**src/rtl/soundgen_tone_player_if.sv**
```systemverilog
// soundgen_tone_player_if
// Note-command channel between a note sequencer (master) and the tone
// player (slave).
//   note_valid_i   master -> slave  command valid
//   note_ready_o   slave  -> master player can take a command
//   note_period_i  master -> slave  half-period in clock cycles, 0 = rest
//   note_dur_i     master -> slave  note length in duration ticks
interface soundgen_tone_player_if #(
  parameter int PERIOD_BW = 12,
  parameter int DUR_BW    = 8
);
  logic                 note_valid_i;
  logic                 note_ready_o;
  logic [PERIOD_BW-1:0] note_period_i;
  logic [DUR_BW-1:0]    note_dur_i;

  modport master (
    output note_valid_i,
    output note_period_i,
    output note_dur_i,
    input  note_ready_o
  );

  modport slave (
    input  note_valid_i,
    input  note_period_i,
    input  note_dur_i,
    output note_ready_o
  );
endinterface

```
**src/rtl/soundgen_tone_player.sv**
```systemverilog
// soundgen_tone_player
// Plays one (period, duration) note at a time as a 1-bit square wave,
// follows it with a fixed silent gap, then pulses note_done_o.
// Ports:
//   clk_i        clock, rising edge
//   rst_i        synchronous active-high reset
//   note         note-command channel (slave side)
//   audio_o      registered square-wave output
//   busy_o       high while a note or its gap is in progress
//   note_done_o  registered one-cycle completion pulse
module soundgen_tone_player #(
  parameter int PERIOD_BW = 12,
  parameter int DUR_BW    = 8,
  parameter int TICK_DIV  = 1000,
  parameter int GAP_TICKS = 1
) (
  input  logic                   clk_i,
  input  logic                   rst_i,
  soundgen_tone_player_if.slave  note,
  output logic                   audio_o,
  output logic                   busy_o,
  output logic                   note_done_o
);

  localparam int TW = (TICK_DIV > 1) ? $clog2(TICK_DIV) : 1;
  localparam int GW = (GAP_TICKS > 0) ? $clog2(GAP_TICKS + 1) : 1;
  localparam logic [TW-1:0] PRE_LAST = TW'(TICK_DIV - 1);
  localparam logic [GW-1:0] GAP_LOAD = GW'(GAP_TICKS);
  localparam bit            HAS_GAP  = (GAP_TICKS != 0);

  typedef enum logic [1:0] {
    IDLE = 2'd0,
    PLAY = 2'd1,
    GAP  = 2'd2
  } state_t;

  state_t               state;
  state_t               state_next;
  logic                 accept_s;
  logic                 done_s;
  logic                 pre_wrap_s;

  logic                 ready_r;
  logic                 busy_r;
  logic                 done_r;
  logic                 audio_r;
  logic [PERIOD_BW-1:0] period_r;
  logic [PERIOD_BW-1:0] hcnt_r;
  logic [DUR_BW-1:0]    rem_r;
  logic [TW-1:0]        pre_r;
  logic [GW-1:0]        gap_rem_r;

  assign note.note_ready_o = ready_r;
  assign busy_o            = busy_r;
  assign note_done_o       = done_r;
  assign audio_o           = audio_r;

  // Next-state and completion decode.
  always_comb begin
    state_next = state;
    done_s     = 1'b0;
    accept_s   = note.note_valid_i && ready_r;
    pre_wrap_s = (pre_r == PRE_LAST);
    case (state)
      IDLE: begin
        if (accept_s) begin
          if (note.note_dur_i != '0) begin
            state_next = PLAY;
          end else if (HAS_GAP) begin
            state_next = GAP;
          end else begin
            state_next = IDLE;
            done_s     = 1'b1;
          end
        end else begin
          state_next = IDLE;
        end
      end
      PLAY: begin
        // Last tick of the note ends on this prescaler wrap.
        if (pre_wrap_s && (rem_r == DUR_BW'(1))) begin
          if (HAS_GAP) begin
            state_next = GAP;
          end else begin
            state_next = IDLE;
            done_s     = 1'b1;
          end
        end else begin
          state_next = PLAY;
        end
      end
      GAP: begin
        if (pre_wrap_s && (gap_rem_r == GW'(1))) begin
          state_next = IDLE;
          done_s     = 1'b1;
        end else begin
          state_next = GAP;
        end
      end
      default: begin
        state_next = IDLE;
      end
    endcase
  end

  // State register, registered status outputs and note datapath.
  always_ff @(posedge clk_i) begin
    if (rst_i) begin
      state     <= IDLE;
      ready_r   <= 1'b0;
      busy_r    <= 1'b0;
      done_r    <= 1'b0;
      audio_r   <= 1'b0;
      period_r  <= '0;
      hcnt_r    <= '0;
      rem_r     <= '0;
      pre_r     <= '0;
      gap_rem_r <= '0;
    end else begin
      state   <= state_next;
      // Ready/busy are registered copies of the state being entered.
      ready_r <= (state_next == IDLE);
      busy_r  <= (state_next != IDLE);
      done_r  <= done_s;
      case (state)
        IDLE: begin
          hcnt_r    <= '0;
          pre_r     <= '0;
          audio_r   <= 1'b0;
          gap_rem_r <= GAP_LOAD;
          if (accept_s) begin
            period_r <= note.note_period_i;
            rem_r    <= note.note_dur_i;
          end else begin
            period_r <= period_r;
            rem_r    <= rem_r;
          end
        end
        PLAY: begin
          if (state_next != PLAY) begin
            // Leaving the tone phase: silence and restart the prescaler for the gap.
            hcnt_r  <= '0;
            pre_r   <= '0;
            audio_r <= 1'b0;
          end else begin
            if (pre_wrap_s) begin
              pre_r <= '0;
              rem_r <= rem_r - DUR_BW'(1);
            end else begin
              pre_r <= pre_r + TW'(1);
            end
            if (period_r == '0) begin
              hcnt_r  <= '0;
              audio_r <= 1'b0;
            end else if (hcnt_r == (period_r - PERIOD_BW'(1))) begin
              hcnt_r  <= '0;
              audio_r <= ~audio_r;
            end else begin
              hcnt_r <= hcnt_r + PERIOD_BW'(1);
            end
          end
        end
        GAP: begin
          audio_r <= 1'b0;
          hcnt_r  <= '0;
          if (pre_wrap_s) begin
            pre_r     <= '0;
            gap_rem_r <= gap_rem_r - GW'(1);
          end else begin
            pre_r <= pre_r + TW'(1);
          end
        end
        default: begin
          audio_r <= 1'b0;
          hcnt_r  <= '0;
          pre_r   <= '0;
        end
      endcase
    end
  end

endmodule

```
**src/flat_wrapper.sv**
```systemverilog
// flat-port wrapper written by rule: the top's interface ports become plain ports
module soundgen_tone_player_flat 
#(
  parameter int PERIOD_BW = 12,
  parameter int DUR_BW    = 8,
  parameter int TICK_DIV  = 1000,
  parameter int GAP_TICKS = 1
)
  (clk_i, rst_i, audio_o, busy_o, note_done_o, note_note_valid_i, note_note_period_i, note_note_dur_i, note_note_ready_o);
  soundgen_tone_player_if #(.PERIOD_BW(PERIOD_BW), .DUR_BW(DUR_BW)) note_i ();
  input  logic clk_i;
  input  logic rst_i;
  output logic audio_o;
  output logic busy_o;
  output logic note_done_o;
  input wire logic [$bits(note_i.note_valid_i)-1:0] note_note_valid_i;
  input wire logic [$bits(note_i.note_period_i)-1:0] note_note_period_i;
  input wire logic [$bits(note_i.note_dur_i)-1:0] note_note_dur_i;
  output wire logic [$bits(note_i.note_ready_o)-1:0] note_note_ready_o;
  assign note_i.note_valid_i = note_note_valid_i;
  assign note_i.note_period_i = note_note_period_i;
  assign note_i.note_dur_i = note_note_dur_i;
  assign note_note_ready_o = note_i.note_ready_o;
  soundgen_tone_player #(.PERIOD_BW(PERIOD_BW), .DUR_BW(DUR_BW), .TICK_DIV(TICK_DIV), .GAP_TICKS(GAP_TICKS)) u_core (.clk_i(clk_i), .rst_i(rst_i), .note(note_i), .audio_o(audio_o), .busy_o(busy_o), .note_done_o(note_done_o));
endmodule
```
**config.mk**
```make
export PLATFORM = ihp-sg13g2
export DESIGN_NAME = soundgen_tone_player_flat
export DESIGN_NICKNAME = d
export VERILOG_FILES = /design/src/rtl/soundgen_tone_player_if.sv /design/src/rtl/soundgen_tone_player.sv /design/src/flat_wrapper.sv
export SDC_FILE = /design/constraint.sdc
export NUM_CORES = 1
export LEC_CHECK = 0
export ABC_AREA = 1
export BUFFER_PORTS_ARGS = -buffer_cell sg13g2_buf_2
export CAP_MARGIN = 15
export CORE_UTILIZATION = 40
export CTS_CLUSTER_SIZE = 5
export DETAILED_ROUTE_END_ITERATION = 8
export PLACE_DENSITY = 0.66
export SLEW_MARGIN = 0
export SYNTH_ARGS = -nofsm -noshare
export SYNTH_HDL_FRONTEND = slang
export SYNTH_SLANG_ARGS = --single-unit
```
**constraint.sdc**
```tcl
create_clock -name clk_i -period 1.65 [get_ports clk_i]
set_input_delay 0.0825 -clock clk_i [delete_from_list [all_inputs] [get_ports clk_i]]
set_output_delay 0.0825 -clock clk_i [all_outputs]
set_load 0.05 [all_outputs]
```
==> impl_table.tex, run 1 <==
\begin{tabular}{lr}
\hline
Metric & Value \\
\hline
\multicolumn{2}{l}{\textbf{STA}} \\
\quad Final Critical Period & 1.56 ns \\
\quad Relative slew margins & 0.898 \\
\quad Pins over their fanout limit & 0 \\
\quad Post-route clock period utilization & 0.946 \\
\quad Transition time at the pin with the least slew margin & 0.256 ns \\
\quad Final max-slew violation count & 0 \\
\quad Final count of hold timing violations & 0 \\
\quad Final setup fails & 0 \\
\quad Setup repair after global routing missed its margin & true \\
\quad Worst setup margin & 0.0894 ns \\
\quad Worst Clk Skew & 0.00629 ns \\
\quad Sum of negative setup slack & 0 ns \\
\quad Highest attainable clock frequency & roughly 640 MHz \\
\multicolumn{2}{l}{\textbf{Hold path}} \\
\quad Worst hold path class & in -> reg \\
\multicolumn{2}{l}{\textbf{Floorplan}} \\
\quad Die area & 21400 um2 \\
\quad Starting Density & 0.408 \\
\quad Number of top-level design ports & 27 \\
\quad Vertical die dimension & 146 um \\
\quad Row Count & 29 \\
\quad Width of the chip & 146 um \\
\quad Core ar. & 12200 um2 \\
\quad Count of inserted tapcells & 0 \\
\multicolumn{2}{l}{\textbf{Finish}} \\
\quad Proportion of layout cells with a drive suffix above 1 & 0.152 \\
\quad Final Cell Area & 5950 um2 \\
\quad Count of nets after finishing & between 400 and 500 \\
\quad Layout Area Growth over Synthesis & 20.0\% \\
\quad Most common library cell in the layout ignoring fill and taps & sg13g2\_inv\_1 \\
\quad Top library cells by usage in the layout, fill and taps aside & 59 x sg13g2\_inv\_1, 54 x sg13g2\_nand2\_1, 49 x sg13g2\_tiehi \\
\quad Fraction of the core area covered by cells at the end of the flow & 0.489 \\
\quad Number of antenna diodes & 0 \\
\multicolumn{2}{l}{\textbf{Job}} \\
\quad Number of violations of the max-capacitance limit & 0 \\
\multicolumn{2}{l}{\textbf{Run status}} \\
\quad Status & finished clean \\
\multicolumn{2}{l}{\textbf{Setup path}} \\
\quad R2r setup slk & a little under 0.09 ns \\
\quad Worst path top cell family by delay & simple AND/OR/NAND/NOR gates \\
\quad Longest individual stage delay on the worst path & 0.19 ns \\
\quad Kind of capture point of the worst setup path & flop \\
\quad Setup CP Type & reg -> reg \\
\quad Peak fanout along the critical path & 8 \\
\quad Critical path cell sequence & nor2\_2 -> nand4\_1 -> buf\_1 -> buf\_1 -> nand2\_1 -> nand2\_1 -> xnor2\_1 -> nor2\_1 -> nand2\_1 -> nor2\_1 -> nand3\_1 -> nor2b\_2 -> nand2\_2 -> nand2b\_2 -> buf\_8 -> nor3\_2 \\
\quad Arrival @ worst endpoint & 1.68 ns \\
\quad Startpoint kind of the worst setup timing path & flop \\
\quad Data required time of the critical path & 1.77 ns \\
\quad Total buffers and inverters traversed by the critical path & 3 \\
\quad Cell mode on critical path & sg13g2\_nand2\_1 \\
\quad Cell with the biggest individual delay on the critical path & sg13g2\_dfrbpq\_1 \\
\multicolumn{2}{l}{\textbf{Routing}} \\
\quad Aggregate routed wire length & 8.04 mm \\
\quad Antenna-violating nets left & 0 \\
\quad Number of design-rule violations left by the first detailed-router iteration & 144 \\
\quad First-pass iteration count of the detailed router & 4 \\
\quad DRC violations left & 0 \\
\quad Count of vias placed by the detailed router & 2421 \\
\quad Average via count per standard cell & 5.20 \\
\quad Per-cell routed wire length & 17.3 um \\
\multicolumn{2}{l}{\textbf{Clocking}} \\
\quad CTS tree & done \\
\quad Clock latency on the worst-skew pair & 0.24 ns \\
\quad Reg clk slew, reported paths & about 0.05 ns \\
\quad Root buffer cell & sg13g2\_buf\_4 \\
\quad CTS Buf Count & 9 \\
\quad Clock tree sinks & 49 \\
\quad Number of H-tree levels & 3 \\
\quad Maximum clock path buffer count & 2 \\
\multicolumn{2}{l}{\textbf{Power and ir drop}} \\
\quad Leakage power summed over all cells & 402 nW \\
\quad Final Power & 2.48 mW \\
\quad Register share of total power & 0.679 \\
\quad Clock Power Share & 0.197 \\
\quad Worst vdd rail ir drop & around 3.6 mV \\
\quad Proportion of power drawn by combinational gates & 0.124 \\
\quad Internal Dissipation & between 1.5 and 2 mW \\
\quad Psw & 0.481 mW \\
\quad Ratio of total power to cell area & 417 nW/um2 \\
\quad Proportion of total power due to net switching & 0.194 \\
\multicolumn{2}{l}{\textbf{Synthesis}} \\
\quad Number of library cell types mapped by synthesis & 27 \\
\quad Netlist area before placement & between 4000 and 5000 um2 \\
\quad Yosys reg bits & 49 \\
\quad Prevailing post-synth register cell & sg13g2\_dfrbpq\_1 \\
\quad Syn. warnings & 1 \\
\quad Synthesized area divided by synthesized cell count & 14.2 um2 \\
\quad Part of the Yosys area used for sequential elements & 0.485 \\
\quad Number of standard cells after synthesis & 348 \\
\multicolumn{2}{l}{\textbf{Global route}} \\
\quad Total grt overflow & 0 \\
\quad Vias in the first global route & between 2000 and 2500 \\
\quad Pin count of the biggest net entering global routing & 9 \\
\quad Global-route layer with the greatest usage & Metal2 \\
\quad GRT Util Overall & 0.0547 \\
\quad First-pass GRT wire length & 13.5 mm \\
\quad Metal2 GRT Util & 0.139 \\
\quad Metal4 capacity usage during global routing & 0 \\
\quad Initial antenna violation count & 0 \\
\quad GR Metal3 Demand/Resource & 0.0861 \\
\multicolumn{2}{l}{\textbf{Placement}} \\
\quad Placer Congestion & 0.494 \\
\quad Final HPWL DP & a little over 6 mm \\
\quad Port Buf Inserts & 26 \\
\quad Setup slack after placement & -0.0722 ns \\
\quad Dpl cell area & about 5600 um2 \\
\hline
\end{tabular}
## layout make-up
type / count / area, um2
clock inverters: 7 / 38.1
flip-flops and latches: 49 / 2410
inverters: 55 / 308
multi-input cells: 236 / 2190
tie cells: 49 / 356
clock buffers: 9 / 131
repair buffers: 61 / 517
fillers: 757 / 6210
## worst register-to-register path: stages (launching register included)
cell and delay [ns]:
sg13g2_dfrbpq_1 0.19, sg13g2_nor2_2 0.08, sg13g2_nand4_1 0.15, sg13g2_buf_1 0.10, sg13g2_buf_1 0.07, sg13g2_nand2_1 0.04
sg13g2_nand2_1 0.07, sg13g2_xnor2_1 0.10, sg13g2_nor2_1 0.07, sg13g2_nand2_1 0.05, sg13g2_nor2_1 0.06, sg13g2_nand3_1 0.11
sg13g2_nor2b_2 0.09, sg13g2_nand2_2 0.08, sg13g2_nand2b_2 0.06, sg13g2_buf_8 0.10, sg13g2_nor3_2 0.04
## flip-flops by register name, summed over array words and instances, names as in the netlist
name and cells:
u_core.note_done_o 1, u_core.period_r 12, u_core.audio_o 1, u_core.busy_o 1, u_core.gap_rem_r 1, u_core.rem_r 8, u_core.note.note_ready_o 1, u_core.hcnt_r 12
u_core.pre_r 10, u_core.state 2
## what timing repair did
action,CTS,global route
resized for setup,0,9
cloned,0,0
endpoints found under the hold margin,2,0
pin swaps,3,13
endpoints found under the setup margin,8,13
setup buffers,5,10
hold buffers,1,0
## metrics by stage
stage               cells  hold WS [ns]
global placement      434         0.232
global route          466        0.0275
CTS                   456        0.0421
floorplan             396         0.214
finish                466        0.0521
detailed placement    434         0.237
## power groups by stage
stage	clock (mW)	combinational, mW	sequential, mW
2_1_floorplan	0	0.209	1.71
4_1_cts	0.507	0.298	1.68
3_3_place_gp	0	0.279	1.70
5_1_grt	0.560	0.351	1.68
6_report	0.488	0.308	1.68
3_5_place_dp	0	0.287	1.70
## layer usage
metal / routed length, um / share of wire
Metal5: 0 / 0
Metal4: 218 / 0.027
Metal3: 3510 / 0.44
Metal2: 4320 / 0.54
## logic make-up (layout without fill, tap and decap cells)
family                 after synthesis  count (layout)  share of synthesized area
AO/OA/AOI/OAI                       54              54                      0.103
XOR/XNOR                            12              12                     0.0352
buffers and inverters               62             132                     0.0747
flip-flops                          49              49                      0.485
other                                1              49                    0.00147
AND/OR/NAND/NOR                    170             170                      0.301
## synth_stat cells, types with 4 or more instances
cell             instances  area share
sg13g2_buf_1             6      0.0088
sg13g2_inv_1            53       0.058
sg13g2_dfrbpq_1         49        0.48
sg13g2_nand2_2           4      0.0088
sg13g2_nor3_2            9       0.030
sg13g2_nand3_1          16       0.029
sg13g2_nand2b_1          4      0.0073
sg13g2_nand2_1          56       0.082
sg13g2_xnor2_1          12       0.035
sg13g2_nor2_1           37       0.054
sg13g2_o21ai_1          26       0.048
sg13g2_and2_1            4      0.0073
sg13g2_a21oi_1          24       0.044
sg13g2_nor4_1            6       0.013
sg13g2_nor3_1           15       0.027
sg13g2_nor2_2           10       0.022
## path summary, 6_finish.rpt
| kind | start | end | cells past startpoint |
|---|---|---|---|
| worst max register to register | u_core.period_r[1]$_SDFFE_PP0P_ | u_core.hcnt_r[6]$_SDFF_PP0_ | 16 |
| worst max-delay path | u_core.period_r[1]$_SDFFE_PP0P_ | u_core.hcnt_r[6]$_SDFF_PP0_ | 16 |
| worst min-delay path | note_note_period_i[10] | u_core.period_r[10]$_SDFFE_PP0P_ | 3 |
| worst min register to register | u_core.pre_r[0]$_SDFF_PP0_ | u_core.pre_r[0]$_SDFF_PP0_ | 1 |
Power figures use the tool's default switching activity.
==> inputs of run 2 (changes only) <==
- CORE_ASPECT_RATIO: not set -> 0.6
==> run 2 against run 1 <==
Effect of this change:
- cell count rose by 0.21%
- largest power group unchanged
- via count fell by 3.8%
- sequential cell count did not move
- largest cell class unchanged
==> impl_table.tex, run 2 (synthesized netlist as in run 1, its figures left out) <==
\begin{tabular}{lr}
\hline
Metric & Value \\
\hline
\multicolumn{2}{l}{\textbf{STA}} \\
\quad Highest attainable clock frequency & 634 MHz \\
\quad Final setup fails & 0 \\
\quad Relative slew margins & 0.894 \\
\quad Post-route clock period utilization & 0.957 \\
\quad Transition time at the pin with the least slew margin & $\sim$0.27 ns \\
\quad Setup repair after global routing missed its margin & true \\
\quad Final count of hold timing violations & 0 \\
\quad Final max-slew violation count & 0 \\
\quad Worst Clk Skew & $\sim$0.0018 ns \\
\quad Pins over their fanout limit & 0 \\
\quad Final Critical Period & roughly 1.6 ns \\
\multicolumn{2}{l}{\textbf{Power and ir drop}} \\
\quad Register share of total power & 0.621 \\
\quad Ratio of total power to cell area & about 450 nW/um2 \\
\quad Worst vdd rail ir drop & between 10 and 15 mV \\
\quad Psw & 0.509 mW \\
\quad Clock Power Share & 0.263 \\
\quad Final Power & around 2.7 mW \\
\quad Leakage power summed over all cells & 383 nW \\
\quad Proportion of power drawn by combinational gates & 0.117 \\
\quad Internal Dissipation & around 2.2 mW \\
\quad Proportion of total power due to net switching & 0.187 \\
\multicolumn{2}{l}{\textbf{Floorplan}} \\
\quad Width of the chip & 179 um \\
\quad Count of inserted tapcells & 0 \\
\quad Vertical die dimension & 121 um \\
\quad Starting Density & 0.416 \\
\quad Die area & 21700 um2 \\
\quad Row Count & 22 \\
\quad Core ar. & between 10000 and 15000 um2 \\
\quad Number of top-level design ports & 27 \\
\multicolumn{2}{l}{\textbf{Placement}} \\
\quad Number of cells in the design after placement & 433 \\
\quad Final HPWL DP & $\sim$6.3 mm \\
\quad Placer Congestion & 0.453 \\
\quad Port Buf Inserts & 26 \\
\multicolumn{2}{l}{\textbf{Global route}} \\
\quad GRT Util Overall & 0.0515 \\
\quad Vias in the first global route & 2348 \\
\quad Pin count of the biggest net entering global routing & 9 \\
\quad Initial antenna violation count & 0 \\
\quad Total grt overflow & 0 \\
\quad First-pass GRT wire length & 12.8 mm \\
\multicolumn{2}{l}{\textbf{Clocking}} \\
\quad CTS tree & done \\
\quad Quantity of hold-fixing buffers added after cts & 0 \\
\quad CTS Buf Count & 9 \\
\quad Clock latency on the worst-skew pair & 0.17 ns \\
\quad Maximum clock path buffer count & 2 \\
\quad Clock tree sinks & 49 \\
\quad Root buffer cell & sg13g2\_buf\_8 \\
\quad Reg clk slew, reported paths & around 0.030 ns \\
\quad Number of H-tree levels & 3 \\
\multicolumn{2}{l}{\textbf{Routing}} \\
\quad Number of design-rule violations left by the first detailed-router iteration & 65 \\
\quad First-pass iteration count of the detailed router & 4 \\
\quad Count of vias placed by the detailed router & roughly 2300 \\
\quad Amount of wire on Metal3 after detailed routing & 3.77 mm \\
\quad Aggregate routed wire length & 7.97 mm \\
\quad Antenna-violating nets left & 0 \\
\quad Metal4 routed WL & 63 um \\
\quad Per-cell routed wire length & 17.1 um \\
\quad Sum of routed wire segments on Metal2 & 4.14 mm \\
\quad DRC violations left & 0 \\
\quad Average via count per standard cell & 4.99 \\
\multicolumn{2}{l}{\textbf{Finish}} \\
\quad Layout Area Growth over Synthesis & 21.8\% \\
\quad Count of nets after finishing & 485 \\
\quad Most common library cell in the layout ignoring fill and taps & sg13g2\_inv\_1 \\
\quad Largest registers & u\_core.hcnt\_r (12), u\_core.period\_r (12), u\_core.pre\_r (10) \\
\quad Total of fill cells in the finished design & 735 \\
\quad Number of antenna diodes & 0 \\
\quad Proportion of layout cells with a drive suffix above 1 & 0.158 \\
\quad Final Non-Filler Cells & 467 \\
\quad Top library cells by usage in the layout, fill and taps aside & 60 x sg13g2\_inv\_1, 54 x sg13g2\_nand2\_1, 49 x sg13g2\_tiehi \\
\multicolumn{2}{l}{\textbf{Setup path}} \\
\quad Data required time of the critical path & around 1.7 ns \\
\quad Setup CP Type & reg -> reg \\
\quad Kind of capture point of the worst setup path & flop \\
\quad Startpoint kind of the worst setup timing path & flop \\
\quad Arrival @ worst endpoint & about 1.6 ns \\
\quad Peak fanout along the critical path & 8 \\
\multicolumn{2}{l}{\textbf{Hold path}} \\
\quad Worst hold path class & in -> reg \\
\multicolumn{2}{l}{\textbf{Job}} \\
\quad Number of violations of the max-capacitance limit & 0 \\
\multicolumn{2}{l}{\textbf{Run status}} \\
\quad Status & finished clean \\
\hline
\end{tabular}
## run 2: changes by cell type in the layout (fill, tap and decap cells not counted), sizes merged
cell and change:
dlygate4sd3 -1, buf +2
## run 2: path summary, 6_finish.rpt
kind | startpoint | endpoint | slack (ns) | cells after the start
max | u_core.period_r[1]$_SDFFE_PP0P_ | u_core.hcnt_r[4]$_SDFF_PP0_ | 0.07 | 15
min | rst_i | u_core.state[0]$_SDFF_PP0_ | 0.07 | 2
max reg2reg | u_core.period_r[1]$_SDFFE_PP0P_ | u_core.hcnt_r[4]$_SDFF_PP0_ | 0.07 | 15
min reg2reg | u_core.pre_r[0]$_SDFF_PP0_ | u_core.pre_r[0]$_SDFF_PP0_ | 0.27 | 1
## run 2: critical path: stages, from the launching register on
cell	delay (ns)
sg13g2_dfrbpq_2	0.19
sg13g2_nor2_2	0.09
sg13g2_nand4_1	0.17
sg13g2_nor3_2	0.16
sg13g2_nand4_1	0.12
sg13g2_buf_2	0.11
sg13g2_inv_2	0.04
sg13g2_nand2_2	0.07
sg13g2_nand2_2	0.04
sg13g2_nand2_1	0.06
sg13g2_nand2_2	0.04
sg13g2_nand2_2	0.06
sg13g2_nand2_2	0.05
sg13g2_nand2b_2	0.08
sg13g2_buf_8	0.11
sg13g2_nor3_2	0.06
## run 2: what timing repair did
item                                    4_1_cts  5_1_grt
setup buffers                                 2       16
gates resized for setup                       0        9
endpoints found under the setup margin       10       13
pin swaps                                     1        9
## run 2: power groups by stage
| stage | Combinational (mW) | Sequential, mW | Clock [mW] |
|---|---|---|---|
| 2_1_floorplan | 0.209 | 1.71 | 0 |
| 3_3_place_gp | 0.284 | 1.70 | 0 |
| 3_5_place_dp | 0.290 | 1.70 | 0 |
| 4_1_cts | 0.297 | 1.69 | 0.736 |
| 5_1_grt | 0.355 | 1.69 | 0.784 |
| 6_report | 0.317 | 1.69 | 0.715 |
## run 2: stage by stage
stage / setup WS [ns] / setup TNS [ns] / area [um2] / utilization / hold WS [ns]
global placement: 0.0443 / 0 / 5620 / 0.472 / 0.244
detailed placement: -0.0290 / -0.152 / 5620 / 0.472 / 0.250
floorplan: 0.204 / 0 / 5300 / - / 0.214
CTS: 0.00110 / 0 / 5880 / 0.495 / 0.0596
finish: 0.0716 / 0 / 6030 / 0.507 / 0.0679
global route: -0.0635 / -0.755 / 6030 / 0.507 / 0.0719
## run 2: final cells by class
| class | count | area, um2 | share of cell area |
|---|---|---|---|
| Clock buffer | 9 | 212 | 0.0352 |
| Sequential cell | 49 | 2400 | 0.398 |
| Timing Repair Buffer | 62 | 521 | 0.0863 |
| Inverter | 55 | 303 | 0.0502 |
| Tie cell | 49 | 356 | 0.0589 |
| Clock inverter | 7 | 38.1 | 0.00631 |
| Multi-Input combinational cell | 236 | 2200 | 0.365 |
## run 2: routing by layer
layer	GRT usage	share of wire	vias to the layer above
Metal1	-	-	1342
Metal2	0.114	0.52	970
Metal3	0.0938	0.47	17
Metal4	0	0.0079	0
Metal5	0	0	-
==> inputs of run 3 (changes only) <==
--- a/config.mk
+++ b/config.mk
@@ -13,4 +13,5 @@
 export CTS_CLUSTER_SIZE = 5
 export DETAILED_ROUTE_END_ITERATION = 8
+export GPL_TIMING_DRIVEN = 0
 export PLACE_DENSITY = 0.66
 export SLEW_MARGIN = 0
==> constraint.sdc (replaced) <==
create_clock -name clk_i -period 1.65 [get_ports clk_i]
set_input_delay 0.2475 -clock clk_i [delete_from_list [all_inputs] [get_ports clk_i]]
set_output_delay 0.2475 -clock clk_i [all_outputs]
set_load 0.05 [all_outputs]
==> run 3 against run 2 <==
Effect of this change:
- maximum frequency shrank 2.1%
- combinational power grew 3%
- critical path type unchanged
- first-iteration DRC count grew 42%
- clock power grew 2%
- largest cell class unchanged
==> impl_table.tex, run 3 (synthesized netlist as in run 1, its figures left out) <==
\begin{tabular}{lr}
\hline
Metric & Value \\
\hline
\multicolumn{2}{l}{\textbf{Finish}} \\
\quad Proportion of layout cells with a drive suffix above 1 & 0.171 \\
\quad Total of fill cells in the finished design & 737 \\
\quad Largest registers & u\_core.hcnt\_r (12), u\_core.period\_r (12), u\_core.pre\_r (10) \\
\quad Most common library cell in the layout ignoring fill and taps & sg13g2\_inv\_1 \\
\quad Count of nets after finishing & 479 \\
\quad Number of antenna diodes & 0 \\
\quad Layout Area Growth over Synthesis & 21.4\% \\
\quad Final Non-Filler Cells & between 400 and 500 \\
\quad Fraction of the core area covered by cells at the end of the flow & 0.505 \\
\quad Top library cells by usage in the layout, fill and taps aside & 60 x sg13g2\_inv\_1, 52 x sg13g2\_nand2\_1, 49 x sg13g2\_tiehi \\
\multicolumn{2}{l}{\textbf{Setup path}} \\
\quad Startpoint kind of the worst setup timing path & flop \\
\quad R2r setup slk & between 0.03 and 0.04 ns \\
\quad Peak fanout along the critical path & 8 \\
\quad Endpoint of the worst-slack reg-to-reg timing path & u\_core.hcnt\_r[5]\$\_SDFF\_PP0\_ \\
\quad Data required time of the critical path & 1.71 ns \\
\quad Setup CP Type & reg -> reg \\
\quad Cell count of the worst reg-to-reg path & 17 \\
\quad Kind of capture point of the worst setup path & flop \\
\quad Arrival @ worst endpoint & 1.67 ns \\
\quad Worst R2R Start & u\_core.period\_r[2]\$\_SDFFE\_PP0P\_ \\
\multicolumn{2}{l}{\textbf{Floorplan}} \\
\quad Core ar. & 11900 um2 \\
\quad Width of the chip & $\sim$180 um \\
\quad Die area & 21700 um2 \\
\quad Starting Density & 0.416 \\
\quad Number of top-level design ports & 27 \\
\quad Vertical die dimension & 121 um \\
\quad Count of inserted tapcells & 0 \\
\quad Row Count & 22 \\
\multicolumn{2}{l}{\textbf{STA}} \\
\quad Final max-slew violation count & 0 \\
\quad Final Critical Period & 1.61 ns \\
\quad Worst setup margin & 0.0376 ns \\
\quad Highest attainable clock frequency & 620 MHz \\
\quad Final setup fails & 0 \\
\quad Pins over their fanout limit & 0 \\
\quad Setup repair after global routing missed its margin & true \\
\quad Sum of negative setup slack & 0 ns \\
\quad Post-route clock period utilization & 0.977 \\
\quad Final count of hold timing violations & 0 \\
\quad Transition time at the pin with the least slew margin & $\sim$0.25 ns \\
\quad Worst Clk Skew & about 0.0045 ns \\
\quad Relative slew margins & 0.901 \\
\multicolumn{2}{l}{\textbf{Hold path}} \\
\quad Endpoint with the worst hold slack & u\_core.pre\_r[0]\$\_SDFF\_PP0\_ \\
\quad Worst hold path class & reg -> reg \\
\quad Worst hold path depth & 1 \\
\quad Hold path start & u\_core.pre\_r[0]\$\_SDFF\_PP0\_ \\
\multicolumn{2}{l}{\textbf{Clocking}} \\
\quad Maximum clock path buffer count & 2 \\
\quad Clock latency on the worst-skew pair & 0.18 ns \\
\quad CTS tree & done \\
\quad Number of H-tree levels & 3 \\
\quad Reg clk slew, reported paths & 0.03 ns \\
\quad Root buffer cell & sg13g2\_buf\_8 \\
\quad Quantity of hold-fixing buffers added after cts & 0 \\
\quad CTS Buf Count & 9 \\
\quad Clock tree sinks & 49 \\
\multicolumn{2}{l}{\textbf{Global route}} \\
\quad Vias in the first global route & 2556 \\
\quad Total grt overflow & 0 \\
\quad Pin count of the biggest net entering global routing & 9 \\
\quad GRT Util Overall & 0.0577 \\
\quad First-pass GRT wire length & 14.3 mm \\
\quad Initial antenna violation count & 0 \\
\multicolumn{2}{l}{\textbf{Power and ir drop}} \\
\quad Worst vdd rail ir drop & between 10 and 15 mV \\
\quad Ratio of total power to cell area & 457 nW/um2 \\
\quad Leakage power summed over all cells & 385 nW \\
\multicolumn{2}{l}{\textbf{Routing}} \\
\quad First-pass iteration count of the detailed router & 4 \\
\quad DRC violations left & 0 \\
\quad Amount of wire on Metal3 after detailed routing & 4.20 mm \\
\quad Per-cell routed wire length & 18.7 um \\
\quad Highest metal layer used by the detailed router & Metal4 \\
\quad Metal4 routed WL & 75 um \\
\quad Average via count per standard cell & 5.11 \\
\quad Aggregate routed wire length & 8.61 mm \\
\quad Number of design-rule violations left by the first detailed-router iteration & just over 90 \\
\quad Sum of routed wire segments on Metal2 & 4.34 mm \\
\quad Antenna-violating nets left & 0 \\
\quad Count of vias placed by the detailed router & 2355 \\
\multicolumn{2}{l}{\textbf{Placement}} \\
\quad Number of cells in the design after placement & 431 \\
\quad Final HPWL DP & 6.84 mm \\
\quad Placer Congestion & 0.452 \\
\quad Port Buf Inserts & 26 \\
\quad Setup slack after placement & -0.355 ns \\
\multicolumn{2}{l}{\textbf{Run status}} \\
\quad Status & finished clean \\
\multicolumn{2}{l}{\textbf{Job}} \\
\quad Number of violations of the max-capacitance limit & 0 \\
\hline
\end{tabular}
[run 3: critical path, cell delays in order, from the launching register on]
cell and delay (ns):
sg13g2_dfrbpq_1 0.19, sg13g2_inv_2 0.07, sg13g2_nand4_1 0.11, sg13g2_buf_2 0.11
sg13g2_nor3_2 0.11, sg13g2_nand4_1 0.11, sg13g2_buf_2 0.12, sg13g2_inv_2 0.04
sg13g2_nand2_2 0.07, sg13g2_nand2_2 0.04, sg13g2_nand2_1 0.05, sg13g2_nand2_1 0.04
sg13g2_nor2b_2 0.13, sg13g2_nand2_2 0.07, sg13g2_nand2b_2 0.05, sg13g2_buf_8 0.08
sg13g2_buf_8 0.09, sg13g2_nor3_2 0.03
[run 3: worst max path at each step]
stage	from	slack, ns	endpoint
5_1_grt	u_core.period_r[1]$_SDFFE_PP0P_	-0.1	u_core.hcnt_r[5]$_SDFF_PP0_
4_1_cts	u_core.period_r[1]$_SDFFE_PP0P_	0.003	u_core.hcnt_r[5]$_SDFF_PP0_
6_report	u_core.period_r[2]$_SDFFE_PP0P_	0.04	u_core.hcnt_r[5]$_SDFF_PP0_
3_5_place_dp	u_core.period_r[1]$_SDFFE_PP0P_	-0.35	u_core.hcnt_r[11]$_SDFF_PP0_
2_1_floorplan	u_core.hcnt_r[0]$_SDFF_PP0_	0.20	u_core.hcnt_r[11]$_SDFF_PP0_
3_3_place_gp	u_core.period_r[1]$_SDFFE_PP0P_	-0.07	u_core.hcnt_r[5]$_SDFF_PP0_
[run 3: per-stage QoR]
| step | power [mW] | cell area (um2) | hold slack (ns) |
|---|---|---|---|
| 2_1_floorplan | 1.91 | 5300 | 0.247 |
| 3_3_place_gp | 1.98 | 5540 | 0.263 |
| 3_5_place_dp | 2.00 | 5600 | 0.265 |
| 4_1_cts | 2.76 | 5960 | 0.266 |
| 5_1_grt | 2.86 | 6010 | 0.267 |
| 6_report | 2.75 | 6010 | 0.273 |
[run 3: report_power, final]
| group | internal (mW) | total [mW] | switching, mW |
|---|---|---|---|
| clock network | 0.414 | 0.731 | 0.317 |
| logic | 0.130 | 0.325 | 0.194 |
| registers | 1.67 | 1.69 | 0.0223 |
| total | 2.21 | 2.75 | 0.533 |
[run 3: cell type report]
cell class / count / area (um2) / area share
buffer: 7 / 67.1 / 0.0112
clock buffer: 9 / 212 / 0.0353
sequential: 49 / 2410 / 0.400
clock inverter: 7 / 38.1 / 0.00634
inverter: 55 / 303 / 0.0504
tie: 49 / 356 / 0.0592
multi-input combinational: 236 / 2200 / 0.366
timing repair buffer: 49 / 428 / 0.0712
[run 3: per-layer routing]
layer,track usage,vias up
Metal5,0,-
Metal4,0,0
Metal3,0.107,18
Metal2,0.125,1004
Metal1,-,1333
[run 3: repair_timing]
action	4_1_cts	5_1_grt
pin swaps	6	8
gates resized for setup	4	11
setup endpoints to repair	14	18
setup buffers	11	3
